--- src/rtl/aes_pkg.sv ---
// rtl/aes_pkg.sv - shared AES types and MixColumns constants
package aes_pkg;

    typedef enum logic [1:0] {
        ST_IDLE    = 2'd0,
        ST_COMPUTE = 2'd1,
        ST_DONE    = 2'd2
    } mix_state_t;

    localparam int STEP_W = 4;

    localparam logic [7:0] FWD_COEF [4] = '{8'h02, 8'h03, 8'h01, 8'h01};
    localparam logic [7:0] INV_COEF [4] = '{8'h0e, 8'h0b, 8'h0d, 8'h09};

    function automatic logic [7:0] coef_for(input logic inv, input logic [1:0] idx);
        return inv ? INV_COEF[idx] : FWD_COEF[idx];
    endfunction

endpackage

--- src/rtl/MultiplierGF.sv ---
// rtl/MultiplierGF.sv - combinational GF(2^8) byte times factor, AES polynomial 0x11b
module MultiplierGF (
    input  logic [7:0] inputNum,
    input  logic [7:0] factor,
    output logic [7:0] result
);

    logic [7:0] partial;

    // Shift-and-add: partial walks through inputNum * x^b, reduced each step.
    always_comb begin
        result  = 8'h00;
        partial = inputNum;
        for (int b = 0; b < 8; b++) begin
            if (factor[b]) begin
                result = result ^ partial;
            end
            partial = {partial[6:0], 1'b0} ^ (partial[7] ? 8'h1b : 8'h00);
        end
    end

endmodule

--- src/rtl/mix_column_sequencer.sv ---
// rtl/mix_column_sequencer.sv - serial (Inv)MixColumns over one column, one product per cycle
module mix_column_sequencer
    import aes_pkg::*;
#(
    parameter logic BYPASS_ONE = 1'b1
) (
    input  logic        clk,
    input  logic        rst_n,
    input  logic        in_valid,
    output logic        in_ready,
    input  logic [31:0] in_column,
    input  logic        inverse,
    output logic        out_valid,
    input  logic        out_ready,
    output logic [31:0] out_column,
    output logic        busy
);

    mix_state_t        state;
    mix_state_t        state_next;
    logic [STEP_W-1:0] step;
    logic [7:0]        acc;
    logic [7:0]        acc_next;
    logic [31:0]       col_q;
    logic              mode_q;
    logic [23:0]       res_hi;
    logic [31:0]       out_q;

    logic [1:0]        k;
    logic [1:0]        i;
    logic [1:0]        cidx;
    logic [7:0]        s_k;
    logic [7:0]        coef;
    logic [7:0]        mult_result;
    logic [7:0]        product;
    logic              accept;

    assign k      = step[1:0];
    assign i      = step[3:2];
    assign cidx   = k - i;
    assign accept = (state == ST_IDLE) && in_valid;

    always_comb begin
        s_k = 8'h00;
        case (k)
            2'd0:    s_k = col_q[31:24];
            2'd1:    s_k = col_q[23:16];
            2'd2:    s_k = col_q[15:8];
            default: s_k = col_q[7:0];
        endcase
    end

    assign coef = coef_for(mode_q, cidx);

    MultiplierGF u_mult (
        .inputNum (s_k),
        .factor   (coef),
        .result   (mult_result)
    );

    assign product  = ((BYPASS_ONE != 1'b0) && (coef == 8'h01)) ? s_k : mult_result;
    assign acc_next = acc ^ product;

    always_comb begin
        state_next = state;
        case (state)
            ST_IDLE:    if (in_valid) state_next = ST_COMPUTE;
            ST_COMPUTE: if (step == 4'd15) state_next = ST_DONE;
            ST_DONE:    if (out_ready) state_next = ST_IDLE;
            default:    state_next = ST_IDLE;
        endcase
    end

    always_ff @(posedge clk or negedge rst_n) begin
        if (!rst_n) begin
            state <= ST_IDLE;
        end else begin
            state <= state_next;
        end
    end

    // r0..r2 collect in res_hi; r3 completes the column and publishes it at once,
    // so out_column never shows a half-built result.
    always_ff @(posedge clk or negedge rst_n) begin
        if (!rst_n) begin
            step   <= '0;
            acc    <= 8'h00;
            col_q  <= 32'h0;
            mode_q <= 1'b0;
            res_hi <= 24'h0;
            out_q  <= 32'h0;
        end else if (accept) begin
            step   <= '0;
            acc    <= 8'h00;
            col_q  <= in_column;
            mode_q <= inverse;
        end else if (state == ST_COMPUTE) begin
            step <= step + 4'd1;
            if (k == 2'd3) begin
                acc <= 8'h00;
                case (i)
                    2'd0:    res_hi[23:16] <= acc_next;
                    2'd1:    res_hi[15:8]  <= acc_next;
                    2'd2:    res_hi[7:0]   <= acc_next;
                    default: out_q         <= {res_hi, acc_next};
                endcase
            end else begin
                acc <= acc_next;
            end
        end
    end

    assign in_ready   = (state == ST_IDLE);
    assign busy       = (state != ST_IDLE);
    assign out_valid  = (state == ST_DONE);
    assign out_column = out_q;

endmodule

--- config.mk ---
export PLATFORM = asap7
export DESIGN_NAME = mix_column_sequencer
export DESIGN_NICKNAME = d
export VERILOG_FILES = /design/src/rtl/aes_pkg.sv /design/src/rtl/MultiplierGF.sv /design/src/rtl/mix_column_sequencer.sv
export SDC_FILE = /design/constraint.sdc
export NUM_CORES = 1
export LEC_CHECK = 0
export BUFFER_PORTS_ARGS = -buffer_cell BUFx3_ASAP7_75t_R
export CAP_MARGIN = 30
export CORE_MARGIN = 1
export CORE_UTILIZATION = 47
export CORNER = BC
export CTS_CLUSTER_DIAMETER = 50
export DETAILED_ROUTE_END_ITERATION = 8
export HOLD_SLACK_MARGIN = 15.0
export PLACE_DENSITY = 0.77
export SYNTH_ARGS = -nofsm -noshare
export SYNTH_HDL_FRONTEND = slang
export SYNTH_SLANG_ARGS = --single-unit
export TNS_END_PERCENT = 10
--- constraint.sdc ---
# times in ps, capacitances in fF
create_clock -name clk -period 250 [get_ports clk]
set_clock_uncertainty 20 [all_clocks]
set_input_delay 25 -clock clk [delete_from_list [all_inputs] [get_ports clk]]
set_output_delay 25 -clock clk [all_outputs]
set_load 3 [all_outputs]
==> impl_metrics.tcl, run 1 <==
set metrics [dict create \
    status "finished with violations" \
    violations "negative setup slack" \
    max_freq_ghz 3.54 \
    insertion_delay_to_the_later_sink_of_the_worst_skew_pair_ps 53 \
    power.switching_mw 2.09 \
    seq_power_share_pct 24.8 \
    max_slew.worst_pin.slew_ps 147 \
    crit_arrival_ps 299 \
    worst_min_delay_path_class "in -> async" \
    cts.clk_slew.worst_paths_ps 24 \
    n_fill_cell 701 \
    place_hpwl_mm 1.09 \
    cp_cell_sequence "BUFx3, XNOR2x1, OR3x2, AO22x2, XNOR2x1, XNOR2x1, XNOR2x1, XNOR2x1, OA21x2" \
    timing.slew.headroom_pct 53.9 \
    main_combinational_cell_family_by_area_after_synthesis "compound AO/OA/AOI/OAI gates" \
    syn-instance-count 536 \
    dr_total_vias 6221 \
    final-instance-count-excl-fill 1012 \
    most_utilized_layer_in_the_global_route_result "M3" \
    grt_first_pass_wirelength_mm 2.92 \
    unrepaired_setup_endpoints_after_global_routing "yes" \
    cts_tree "built" \
    power_switching_share_pct 40.4 \
    design.core.area_sq_um 170 \
    p_int_mw 3.09 \
    synthXorXnorAreaFrac_pct 7.18 \
    setup_slack_ps -32.8 \
    die_h_microns 15.2 \
    global_route.usage.total_pct 9.84 \
    m2_capacity_usage_during_global_routing_pct 20.7 \
    detailed_routing_wirelength_on_m2_microns 602 \
    maxCapViolCount 0 \
    placed_cell_area_sq_um 96.1 \
    worst_case_vdd_ir_drop_mv 15.5 \
    die_area_sq_um 230 \
    grt_max_degree 58 \
    setup_total_neg_slack_ps -956 \
    ys_seq_elements 103 \
    cts_buffer_depth 2 \
    first_drt_iteration_drcs 137 \
    synthesis.yosys.warnings 1 \
    crit_path_top_delay_cell "DFFASRHQNx1_ASAP7_75t_R" \
    worst-setup-path-type "reg -> reg" \
    drive_above_1_share_pct 49.6 \
    totalWireLength_mm 1.80 \
    gp_routability_congestion 0.583 \
    grt_use_m4_pct 2.16 \
    most_common_library_cell_in_the_layout_ignoring_fill_and_taps "BUFx2_ASAP7_75t_R" \
    synthDominantAreaCellType "DFFASRHQNx1_ASAP7_75t_R" \
    timing.critical_path.required_ps 267 \
    layout_worst_path_cycle_share_pct 113 \
    grt_overflow_total 0 \
    areaGrowthSynthToFinish_pct 38.0 \
    critical_path_fanouts_max 5 \
    n_antenna_cell 0 \
    worst_setup_path_end_kind "flip-flop" \
    row_count 48 \
    synth_sequential_area_ratio_pct 48.0 \
    global_route.usage.m3_pct 22.2 \
    critical-path-max-stage-delay_ps 53 \
    synth_largest_type_area_fraction_pct 48.0 \
    final_period_minus_worst_setup_slack_ps 283 \
    grt_pass1_vias 5943 \
    slew_violations 0 \
    power.combinational.fraction_pct 68.5 \
    report.final.setup_viol 40 \
    synth_area_per_cell_sq_um 0.152 \
    most-common-layout-cells "BUFx2_ASAP7_75t_R, BUFx3_ASAP7_75t_R, DFFASRHQNx1_ASAP7_75t_R, TIEHIx1_ASAP7_75t_R, NAND2x1_ASAP7_75t_R" \
    timing_hold_violations_final 0 \
    drt_antenna_net_count 0 \
    drt_drc_violations_left 0 \
    drt_pre_antenna_iters 4 \
    hold-worst-slack_ps 18.3 \
    routed_wirelength_normalized_by_instance_count_microns 1.78 \
    synthSimpleGateAreaFrac_pct 17.0 \
    detailroute.wirelength.m4_microns 164 \
    sort_of_element_at_the_start_of_the_critical_path "flip-flop" \
    numCtsBuffers 9 \
    yosysUniqueCellTypes 28 \
    p_leak_nw 58.4 \
    synth.cell_area_sq_um 81.4 \
    m3WireLength_microns 997 \
    htree_num_levels 3 \
    power.clock.fraction_pct 6.7 \
    clock_tree.root_cell "BUFx4_ASAP7_75t_R" \
    floorplan.initialDensity_pct 47.9 \
    fin_nets 948 \
    netlist_top_cells_area "DFFASRHQNx1_ASAP7_75t_R, OA21x2_ASAP7_75t_R, NAND2x1_ASAP7_75t_R" \
    die_x_microns 15.2 \
    adder_cell_fraction_of_synth_area_pct 0 \
    io_pins 72 \
    finish.instance_area_sq_um 112 \
    placement.io_buffers 71 \
    clock_sinks 103 \
    avgViaCountPerCell 6.15 \
    cellPowerDensity_nw_per_um2 46100 \
    critical-path-top-cell-by-count "XNOR2x1_ASAP7_75t_R" \
    synth-compound-area-share_pct 21.3 \
    placed_cells 816 \
]
==> path summary, 6_finish.rpt <==
path,slack (ps),end,startpoint,depth (start not counted)
max,-33,out_column[5],step[1],9
min,18,out_column[27],rst_n,7
max in group asynchronous,137,col_q[0],rst_n,7
min in group clk,21,step[3],in_valid,7
max reg2reg,-33,out_column[5],step[1],9
min reg2reg,27,out_column[16],res_hi[8],2
==> layout make-up <==
cell class	count	area (sq um)	share of cell area (%)
Clock buffer	10	0.991	0.883
Clock inverter	6	1.43	1.27
Inverter	53	2.45	2.18
Multi-Input combinational cell	348	37.6	33.4
Sequential cell	103	39.0	34.8
Tap cell	96	2.80	2.49
Tie cell	103	4.51	4.01
Timing Repair Buffer	293	23.5	21.0
==> cells by family (layout without fill, tap and decap cells) <==
family	Yosys count	in the layout
AND/OR/NAND/NOR	158	158
AO/OA/AOI/OAI	155	155
flip-flops	103	103
buffers and inverters	84	362
XOR/XNOR	35	35
other	1	103
==> timing repair <==
action	4_1_cts	5_1_grt
endpoints found under the hold margin	150	3
setup buffers	1	4
cloned	1	0
pin swaps	22	12
setup endpoints to repair	48	54
hold buffers	168	6
resized for setup	9	9
==> power groups by stage <==
stage,combinational (mW),sequential [mW],clock (mW)
2_1_floorplan,2.75,1.27,0
3_3_place_gp,3.24,1.30,0
3_5_place_dp,3.28,1.30,0
4_1_cts,3.49,1.28,0.345
5_1_grt,3.68,1.30,0.364
6_report,3.54,1.28,0.345
==> state kept, by name (all words and copies together), names as in the netlist <==
| register | count |
|---|---|
| acc | 8 |
| col_q | 32 |
| mode_q | 1 |
| out_column | 32 |
| res_hi | 24 |
| state | 2 |
| step | 4 |
==> worst max-delay path: cells and delay by family, from the launching register on <==
| kind | cells | cell delay (ps) |
|---|---|---|
| AO/OA/AOI/OAI | 2 | 44 |
| flip-flops | 1 | 53 |
| AND/OR/NAND/NOR | 1 | 32 |
| XOR/XNOR | 5 | 97 |
| buffers and inverters | 1 | 21 |
==> metrics by stage <==
stage | power [mW] | utilization, % | setup WS (ps)
2_1_floorplan | 4.01 | - | -13.9
3_3_place_gp | 4.54 | 56.5 | -26.7
3_5_place_dp | 4.58 | 56.5 | -32.9
4_1_cts | 5.12 | 65.4 | -30.3
5_1_grt | 5.35 | 66.1 | -39.6
6_report | 5.17 | 66.1 | -32.8
==> cells in the mapped netlist <==
library cell,n
INVx1_ASAP7_75t_R,51
AND3x1_ASAP7_75t_R,5
XOR2x1_ASAP7_75t_R,1
AND2x4_ASAP7_75t_R,1
OA21x2_ASAP7_75t_R,63
NOR2x1_ASAP7_75t_R,32
AO211x2_ASAP7_75t_R,10
TIEHIx1_ASAP7_75t_R,1
DFFASRHQNx1_ASAP7_75t_R,103
XOR2x2_ASAP7_75t_R,2
OR2x2_ASAP7_75t_R,5
BUFx12f_ASAP7_75t_R,1
AOI21x1_ASAP7_75t_R,2
NAND2x1_ASAP7_75t_R,73
BUFx4f_ASAP7_75t_R,1
AO21x1_ASAP7_75t_R,50
AND2x2_ASAP7_75t_R,29
OA211x2_ASAP7_75t_R,8
AO22x2_ASAP7_75t_R,1
XNOR2x1_ASAP7_75t_R,15
AO32x1_ASAP7_75t_R,8
BUFx2_ASAP7_75t_R,24
OR3x1_ASAP7_75t_R,13
AOI211x1_ASAP7_75t_R,8
OAI21x1_ASAP7_75t_R,5
INVx3_ASAP7_75t_R,2
XNOR2x2_ASAP7_75t_R,17
BUFx6f_ASAP7_75t_R,5
==> routing by layer <==
| metal | share of wire (%) | vias to the layer above |
|---|---|---|
| M7 | 0 | - |
| M4 | 9.1 | 42 |
| M6 | 0 | 0 |
| M2 | 33 | 3400 |
| M5 | 2.2 | 0 |
| M3 | 55 | 411 |
| M1 | - | 2368 |
Note: power is estimated with default switching activity, not from simulation.
==> run 2: changes to the inputs <==
--- a/config.mk
+++ b/config.mk
@@ -10,6 +10,7 @@
 export CORE_MARGIN = 1
 export CORE_UTILIZATION = 47
 export CORNER = BC
+export CTS_BUF_LIST = BUFx4_ASAP7_75t_R
 export CTS_CLUSTER_DIAMETER = 50
 export DETAILED_ROUTE_END_ITERATION = 8
 export HOLD_SLACK_MARGIN = 15.0
==> run 2 against run 1 <==
Against the previous run: the flow still finishes with violations (negative setup slack); maximum frequency about the same; global-route usage is essentially flat; via count rose by 0.23%; critical endpoint unchanged.
==> impl_metrics.tcl, run 2 (synthesis results as in run 1) <==
set metrics [dict create \
    crit_arrival_ps 299 \
    design.core.area_sq_um 170 \
    timing_hold_violations_final 0 \
    cellPowerDensity_nw_per_um2 46100 \
    clock_sinks 103 \
    worst_r2r_endpoint "out_column[5]" \
    worst-r2r-cell-count 9 \
    n_antenna_cell 0 \
    slew_violations 0 \
    floorplan.initialDensity_pct 47.9 \
    routed_wirelength_normalized_by_instance_count_microns 1.79 \
    placed_cell_area_sq_um 96.1 \
    totalWireLength_mm 1.81 \
    finish.instance_area_sq_um 112 \
    timing.critical_path.required_ps 266 \
    worst_case_vdd_ir_drop_mv 15.5 \
    global_route.usage.total_pct 9.84 \
    drive_above_1_share_pct 49.6 \
    drt_antenna_net_count 0 \
    launching_instance_or_port_of_the_critical_path "step[1]" \
    reg2reg_start "step[1]" \
    worst_min_delay_path_class "in -> async" \
    max_freq_ghz 3.54 \
    die_area_sq_um 230 \
    clock_tree.root_cell "BUFx4_ASAP7_75t_R" \
    htree_num_levels 3 \
    most-common-layout-cells "BUFx2_ASAP7_75t_R, BUFx3_ASAP7_75t_R, DFFASRHQNx1_ASAP7_75t_R, TIEHIx1_ASAP7_75t_R, NAND2x1_ASAP7_75t_R" \
    most_common_library_cell_in_the_layout_ignoring_fill_and_taps "BUFx2_ASAP7_75t_R" \
    dr_total_vias 6235 \
    cts_buffer_depth 2 \
    die_h_microns 15.2 \
    unrepaired_setup_endpoints_after_global_routing "yes" \
    violations "negative setup slack" \
    avgViaCountPerCell 6.16 \
    p_leak_nw 58.5 \
    insertion_delay_to_the_later_sink_of_the_worst_skew_pair_ps 53 \
    row_count 48 \
    numCtsBuffers 9 \
    setup_slack_ps -32.6 \
    drt_drc_violations_left 0 \
    final-instance-count-excl-fill 1012 \
    areaGrowthSynthToFinish_pct 38.0 \
    timing.slew.headroom_pct 48.3 \
    die_x_microns 15.2 \
    layout_worst_path_cycle_share_pct 113 \
    place_hpwl_mm 1.09 \
    cts_tree "built" \
    worst-setup-path-type "reg -> reg" \
    grt_pass1_vias 5941 \
    maxCapViolCount 0 \
    placement.io_buffers 71 \
    gp_routability_congestion 0.583 \
    final_period_minus_worst_setup_slack_ps 283 \
    cts.clk_slew.worst_paths_ps 24 \
    io_pins 72 \
    grt_overflow_total 0 \
    grt_max_degree 58 \
    status "finished with violations" \
    drt_pre_antenna_iters 4 \
    grt_first_pass_wirelength_mm 2.92 \
    max_slew.worst_pin.slew_ps 165 \
    sort_of_element_at_the_start_of_the_critical_path "flip-flop" \
    worst_setup_path_end_kind "flip-flop" \
    placed_cells 816 \
    fin_nets 948 \
    rrSetupSlack_ps -33 \
    critical_path_fanouts_max 5 \
    first_drt_iteration_drcs 154 \
    report.final.setup_viol 40 \
]
run 2: cell types whose count changed in the layout (fill, tap and decap cells not counted):
cell               delta
BUFx2_ASAP7_75t_R     -1
BUFx4_ASAP7_75t_R     +1
run 2: worst max-delay path by stage:
stage | slack [ps] | end
global placement | -27 | acc[4]
global route | -40 | out_column[5]
detailed placement | -33 | acc[4]
CTS | -30 | out_column[5]
floorplan | -14 | acc[4]
finish | -33 | out_column[5]
run 2: cell type report:
type | count | area, sq um
clock buffer | 10 | 1.02
tap | 96 | 2.80
fill | 701 | 57.7
sequential | 103 | 39.0
clock inverter | 6 | 1.43
timing repair buffer | 293 | 23.5
tie | 103 | 4.51
inverter | 53 | 2.45
multi-input combinational | 348 | 37.6
run 2: layer usage:
layer | GRT usage [%] | wire [microns] | vias to the layer above
M7 | 0 | 0 | -
M6 | 0 | 0 | 0
M5 | 2.68 | 39 | 0
M4 | 2.16 | 161 | 44
M3 | 22.2 | 995 | 398
M2 | 20.7 | 610 | 3425
M1 | - | - | 2368
run 2: repair_timing:
item	4_1_cts	5_1_grt
cloned	1	0
hold buffers	168	6
endpoints found under the setup margin	48	54
setup buffers	1	4
hold endpoints to repair	150	3
gates resized for setup	9	9
pin swaps	22	12
run 2: critical path: stages (launching register included):
cell and delay [ps]:
DFFASRHQNx1_ASAP7_75t_R 53, BUFx3_ASAP7_75t_R 21, XNOR2x1_ASAP7_75t_R 21, OR3x2_ASAP7_75t_R 32
AO22x2_ASAP7_75t_R 23, XNOR2x1_ASAP7_75t_R 11, XNOR2x1_ASAP7_75t_R 20, XNOR2x1_ASAP7_75t_R 21
XNOR2x1_ASAP7_75t_R 24, OA21x2_ASAP7_75t_R 21
run 2: where the power goes:
| part | switching (mW) | leakage, nW | total [mW] | internal (mW) |
|---|---|---|---|---|
| clock | 0.233 | 1.23 | 0.350 | 0.117 |
| sequential | 0.222 | 11.8 | 1.29 | 1.06 |
| combinational | 1.63 | 45.4 | 3.54 | 1.91 |
| total | 2.09 | 58.5 | 5.18 | 3.09 |
run 2: through the flow:
stage                     total power, mW  TNS, ps  setup WS, ps  hold slack, ps  utilization, %
after floorplan                      4.01     -218         -13.9           -11.9               -
after global placement               4.54     -751         -26.7            3.27            56.5
after detailed placement             4.58     -924         -32.9            3.28            56.5
after CTS                            5.12     -893         -30.3           -1.08            65.4
after global routing                 5.35    -1201         -39.6            18.3            66.1
final                                5.18     -942         -32.6            18.0            66.1
==> run 3: changes to the inputs <==
--- a/config.mk
+++ b/config.mk
@@ -5,6 +5,7 @@
 export SDC_FILE = /design/constraint.sdc
 export NUM_CORES = 1
 export LEC_CHECK = 0
+export ABC_AREA = 1
 export BUFFER_PORTS_ARGS = -buffer_cell BUFx3_ASAP7_75t_R
 export CAP_MARGIN = 30
 export CORE_MARGIN = 1
@@ -14,7 +15,7 @@
 export CTS_CLUSTER_DIAMETER = 50
 export DETAILED_ROUTE_END_ITERATION = 8
 export HOLD_SLACK_MARGIN = 15.0
-export PLACE_DENSITY = 0.77
+export PLACE_DENSITY = 0.76
 export SYNTH_ARGS = -nofsm -noshare
 export SYNTH_HDL_FRONTEND = slang
 export SYNTH_SLANG_ARGS = --single-unit
==> run 3 against run 2 <==
Against the previous run: critical path type unchanged; critical endpoint is now res_hi[20]; critical path depth up 2; the run still ends with negative setup slack unresolved; worst hold slack gained 1.0 ps; die area up 4.6%.
==> impl_metrics.tcl, run 3 <==
set metrics [dict create \
    status "finished with violations" \
    violations "negative setup slack" \
    first_drt_iteration_drcs 184 \
    synthTopCellsByCount "NOR2x1_ASAP7_75t_R, DFFASRHQNx1_ASAP7_75t_R, INVx1_ASAP7_75t_R, AO21x1_ASAP7_75t_R, NAND2x1_ASAP7_75t_R" \
    most-common-layout-cells "BUFx2_ASAP7_75t_R, BUFx3_ASAP7_75t_R, NOR2x1_ASAP7_75t_R" \
    clock_sinks 103 \
    critical-path-top-cell-by-count "OAI21x1_ASAP7_75t_R" \
    clock_tree.root_cell "BUFx4_ASAP7_75t_R" \
    htree_num_levels 3 \
    global_route.usage.total_pct 9.90 \
    critical_path_fanouts_max 6 \
    cp_cell_sequence "BUFx6f, NAND2x2, BUFx6f, OAI21x1, OAI21x1, XNOR2x2, NOR2x1, OAI21x1, XOR2x2, XOR2x2, AOI21x1" \
    die_area_sq_um 240 \
    synth_largest_type_area_fraction_pct 45.5 \
    m3WireLength_mm 1.08 \
    drt_drc_violations_left 0 \
    areaGrowthSynthToFinish_pct 39.4 \
    io_pins 72 \
    yosysUniqueCellTypes 33 \
    die_h_microns 15.5 \
    n_antenna_cell 0 \
    sort_of_element_at_the_start_of_the_critical_path "flip-flop" \
    row_count 49 \
    cts.clk_slew.worst_paths_ps 23 \
    gp_routability_congestion 0.592 \
    grt_max_degree 68 \
    avgViaCountPerCell 5.89 \
    dr_total_vias 6645 \
    totalWireLength_mm 1.90 \
    detailroute.wirelength.m4_microns 138 \
    report.final.setup_viol 40 \
    most_utilized_layer_in_the_global_route_result "M3" \
    n_fill_cell 857 \
    detailed_routing_wirelength_on_m2_microns 635 \
    cts_tree "built" \
    worst_min_delay_path_class "reg -> reg" \
    placement.setup.worst_slack_ps -36.2 \
    grt_use_m4_pct 2.06 \
    rrSetupSlack_ps -40 \
    worst-r2r-cell-count 11 \
    design.core.area_sq_um 178 \
    most_frequently_used_cell_type_in_the_post_synthesis_netlist "NOR2x1_ASAP7_75t_R" \
    cts_buffer_depth 2 \
    die_x_microns 15.5 \
    grt_overflow_total 0 \
    syn-instance-count 616 \
    worst_setup_path_end_kind "flip-flop" \
    worst_r2r_endpoint "res_hi[20]" \
    insertion_delay_to_the_later_sink_of_the_worst_skew_pair_ps 50 \
    synth.cell_area_sq_um 85.8 \
    synth_sequential_area_ratio_pct 45.5 \
    synth_area_per_cell_sq_um 0.139 \
    grt_pass1_vias 6573 \
    drt_pre_antenna_iters 4 \
    launching_instance_or_port_of_the_critical_path "step[1]" \
    max_slew.worst_pin.slew_ps 144 \
    crit_arrival_ps 306 \
    critical-path-max-stage-delay_ps 53 \
    max_freq_ghz 3.44 \
    m2_capacity_usage_during_global_routing_pct 20.0 \
    numCtsBuffers 9 \
    routed_wirelength_normalized_by_instance_count_microns 1.68 \
    ys_seq_elements 103 \
    floorplan.initialDensity_pct 48.2 \
    crit_path_top_delay_cell "DFFASRHQNx1_ASAP7_75t_R" \
    unrepaired_setup_endpoints_after_global_routing "yes" \
    synth_top_flop_cell "DFFASRHQNx1_ASAP7_75t_R" \
    maxCapViolCount 0 \
    grt_first_pass_wirelength_mm 3.13 \
    netlist_top_cells_area "DFFASRHQNx1_ASAP7_75t_R, NOR2x1_ASAP7_75t_R, AO21x1_ASAP7_75t_R" \
    fin_nets 1063 \
    synthDominantAreaCellType "DFFASRHQNx1_ASAP7_75t_R" \
    setup_slack_ps -40.5 \
    most_common_library_cell_in_the_layout_ignoring_fill_and_taps "BUFx2_ASAP7_75t_R" \
    worst-setup-path-type "reg -> reg" \
    drive_above_1_share_pct 39.9 \
    setup_total_neg_slack_ps -1379 \
    drt_antenna_net_count 0 \
    hold-worst-slack_ps 19.0 \
    global_route.usage.m3_pct 23.0 \
    async_flop_share_pct 100 \
    placement.io_buffers 71 \
    timing.slew.headroom_pct 54.9 \
    timing.critical_path.to "res_hi[20]" \
    reg2reg_start "step[1]" \
    timing_hold_violations_final 0 \
    layout_worst_path_cycle_share_pct 116 \
    final_period_minus_worst_setup_slack_ps 290 \
    timing.critical_path.required_ps 266 \
    slew_violations 0 \
    place_hpwl_mm 1.23 \
    synthesis.yosys.warnings 1 \
]
==> run 3: layout make-up <==
class | count | area [sq um] | area share, %
Clock buffer | 10 | 1.02 | 0.854
Sequential cell | 103 | 39.0 | 32.7
Clock inverter | 6 | 0.642 | 0.537
Tie cell | 103 | 4.51 | 3.77
Tap cell | 98 | 2.86 | 2.39
Multi-Input combinational cell | 390 | 40.3 | 33.7
Inverter | 98 | 4.46 | 3.73
Timing Repair Buffer | 321 | 26.7 | 22.3
==> run 3: worst min path at each step <==
stage	from	to	slack [ps]	depth (start not counted)
3_3_place_gp	rst_n	out_column[20]	16	1
2_1_floorplan	rst_n	acc[0]	-12	0
3_5_place_dp	rst_n	out_column[20]	16	1
6_report	out_column[0]	out_column[0]	19	1
5_1_grt	out_column[0]	out_column[0]	21	1
4_1_cts	out_column[0]	out_column[0]	19	1
==> run 3: worst max-delay path, delay by kind of cell (launching register included) <==
kind	cells	cell delay [ps]
DFF	1	53
AOI/OAI and AO/OA	4	49
and+or+nand+nor	2	25
buffers and inverters	2	38
xor gates and xnor gates	3	86
==> run 3: metrics by stage <==
stage / util [%] / instance area [sq um] / std cells
final: 67.2 / 120 / 1129
after global routing: 67.2 / 120 / 1129
after CTS: 67.0 / 119 / 1127
after detailed placement: 58.5 / 104 / 931
after global placement: 58.5 / 104 / 931
after floorplan: - / 90.2 / 718
==> run 3: repair_timing <==
action	4_1_cts	5_1_grt
resized for setup	9	3
setup buffers	1	2
cloned	0	0
setup endpoints to repair	40	40
pin swaps	10	11
hold endpoints to repair	142	0
hold buffers	179	0
==> run 3: cells by family after synthesis <==
logic type             synth area share (%)
other                                0.0510
buffers and inverters                  7.63
flip-flops                             45.5
XOR/XNOR                               6.02
AND/OR/NAND/NOR                        22.9
AO/OA/AOI/OAI                          17.8
==> run 3: per-layer routing <==
metal	share of wire [%]	vias to the layer above
M1	-	2619
M2	33	3625
M3	57	347
M4	7.3	54
M5	2.6	0
M6	0	0
M7	0	-
Power of run 3 is left out: the tool's default activity adds up to more than one toggle a clock period on the data nets, which glitch-free logic cannot reach.
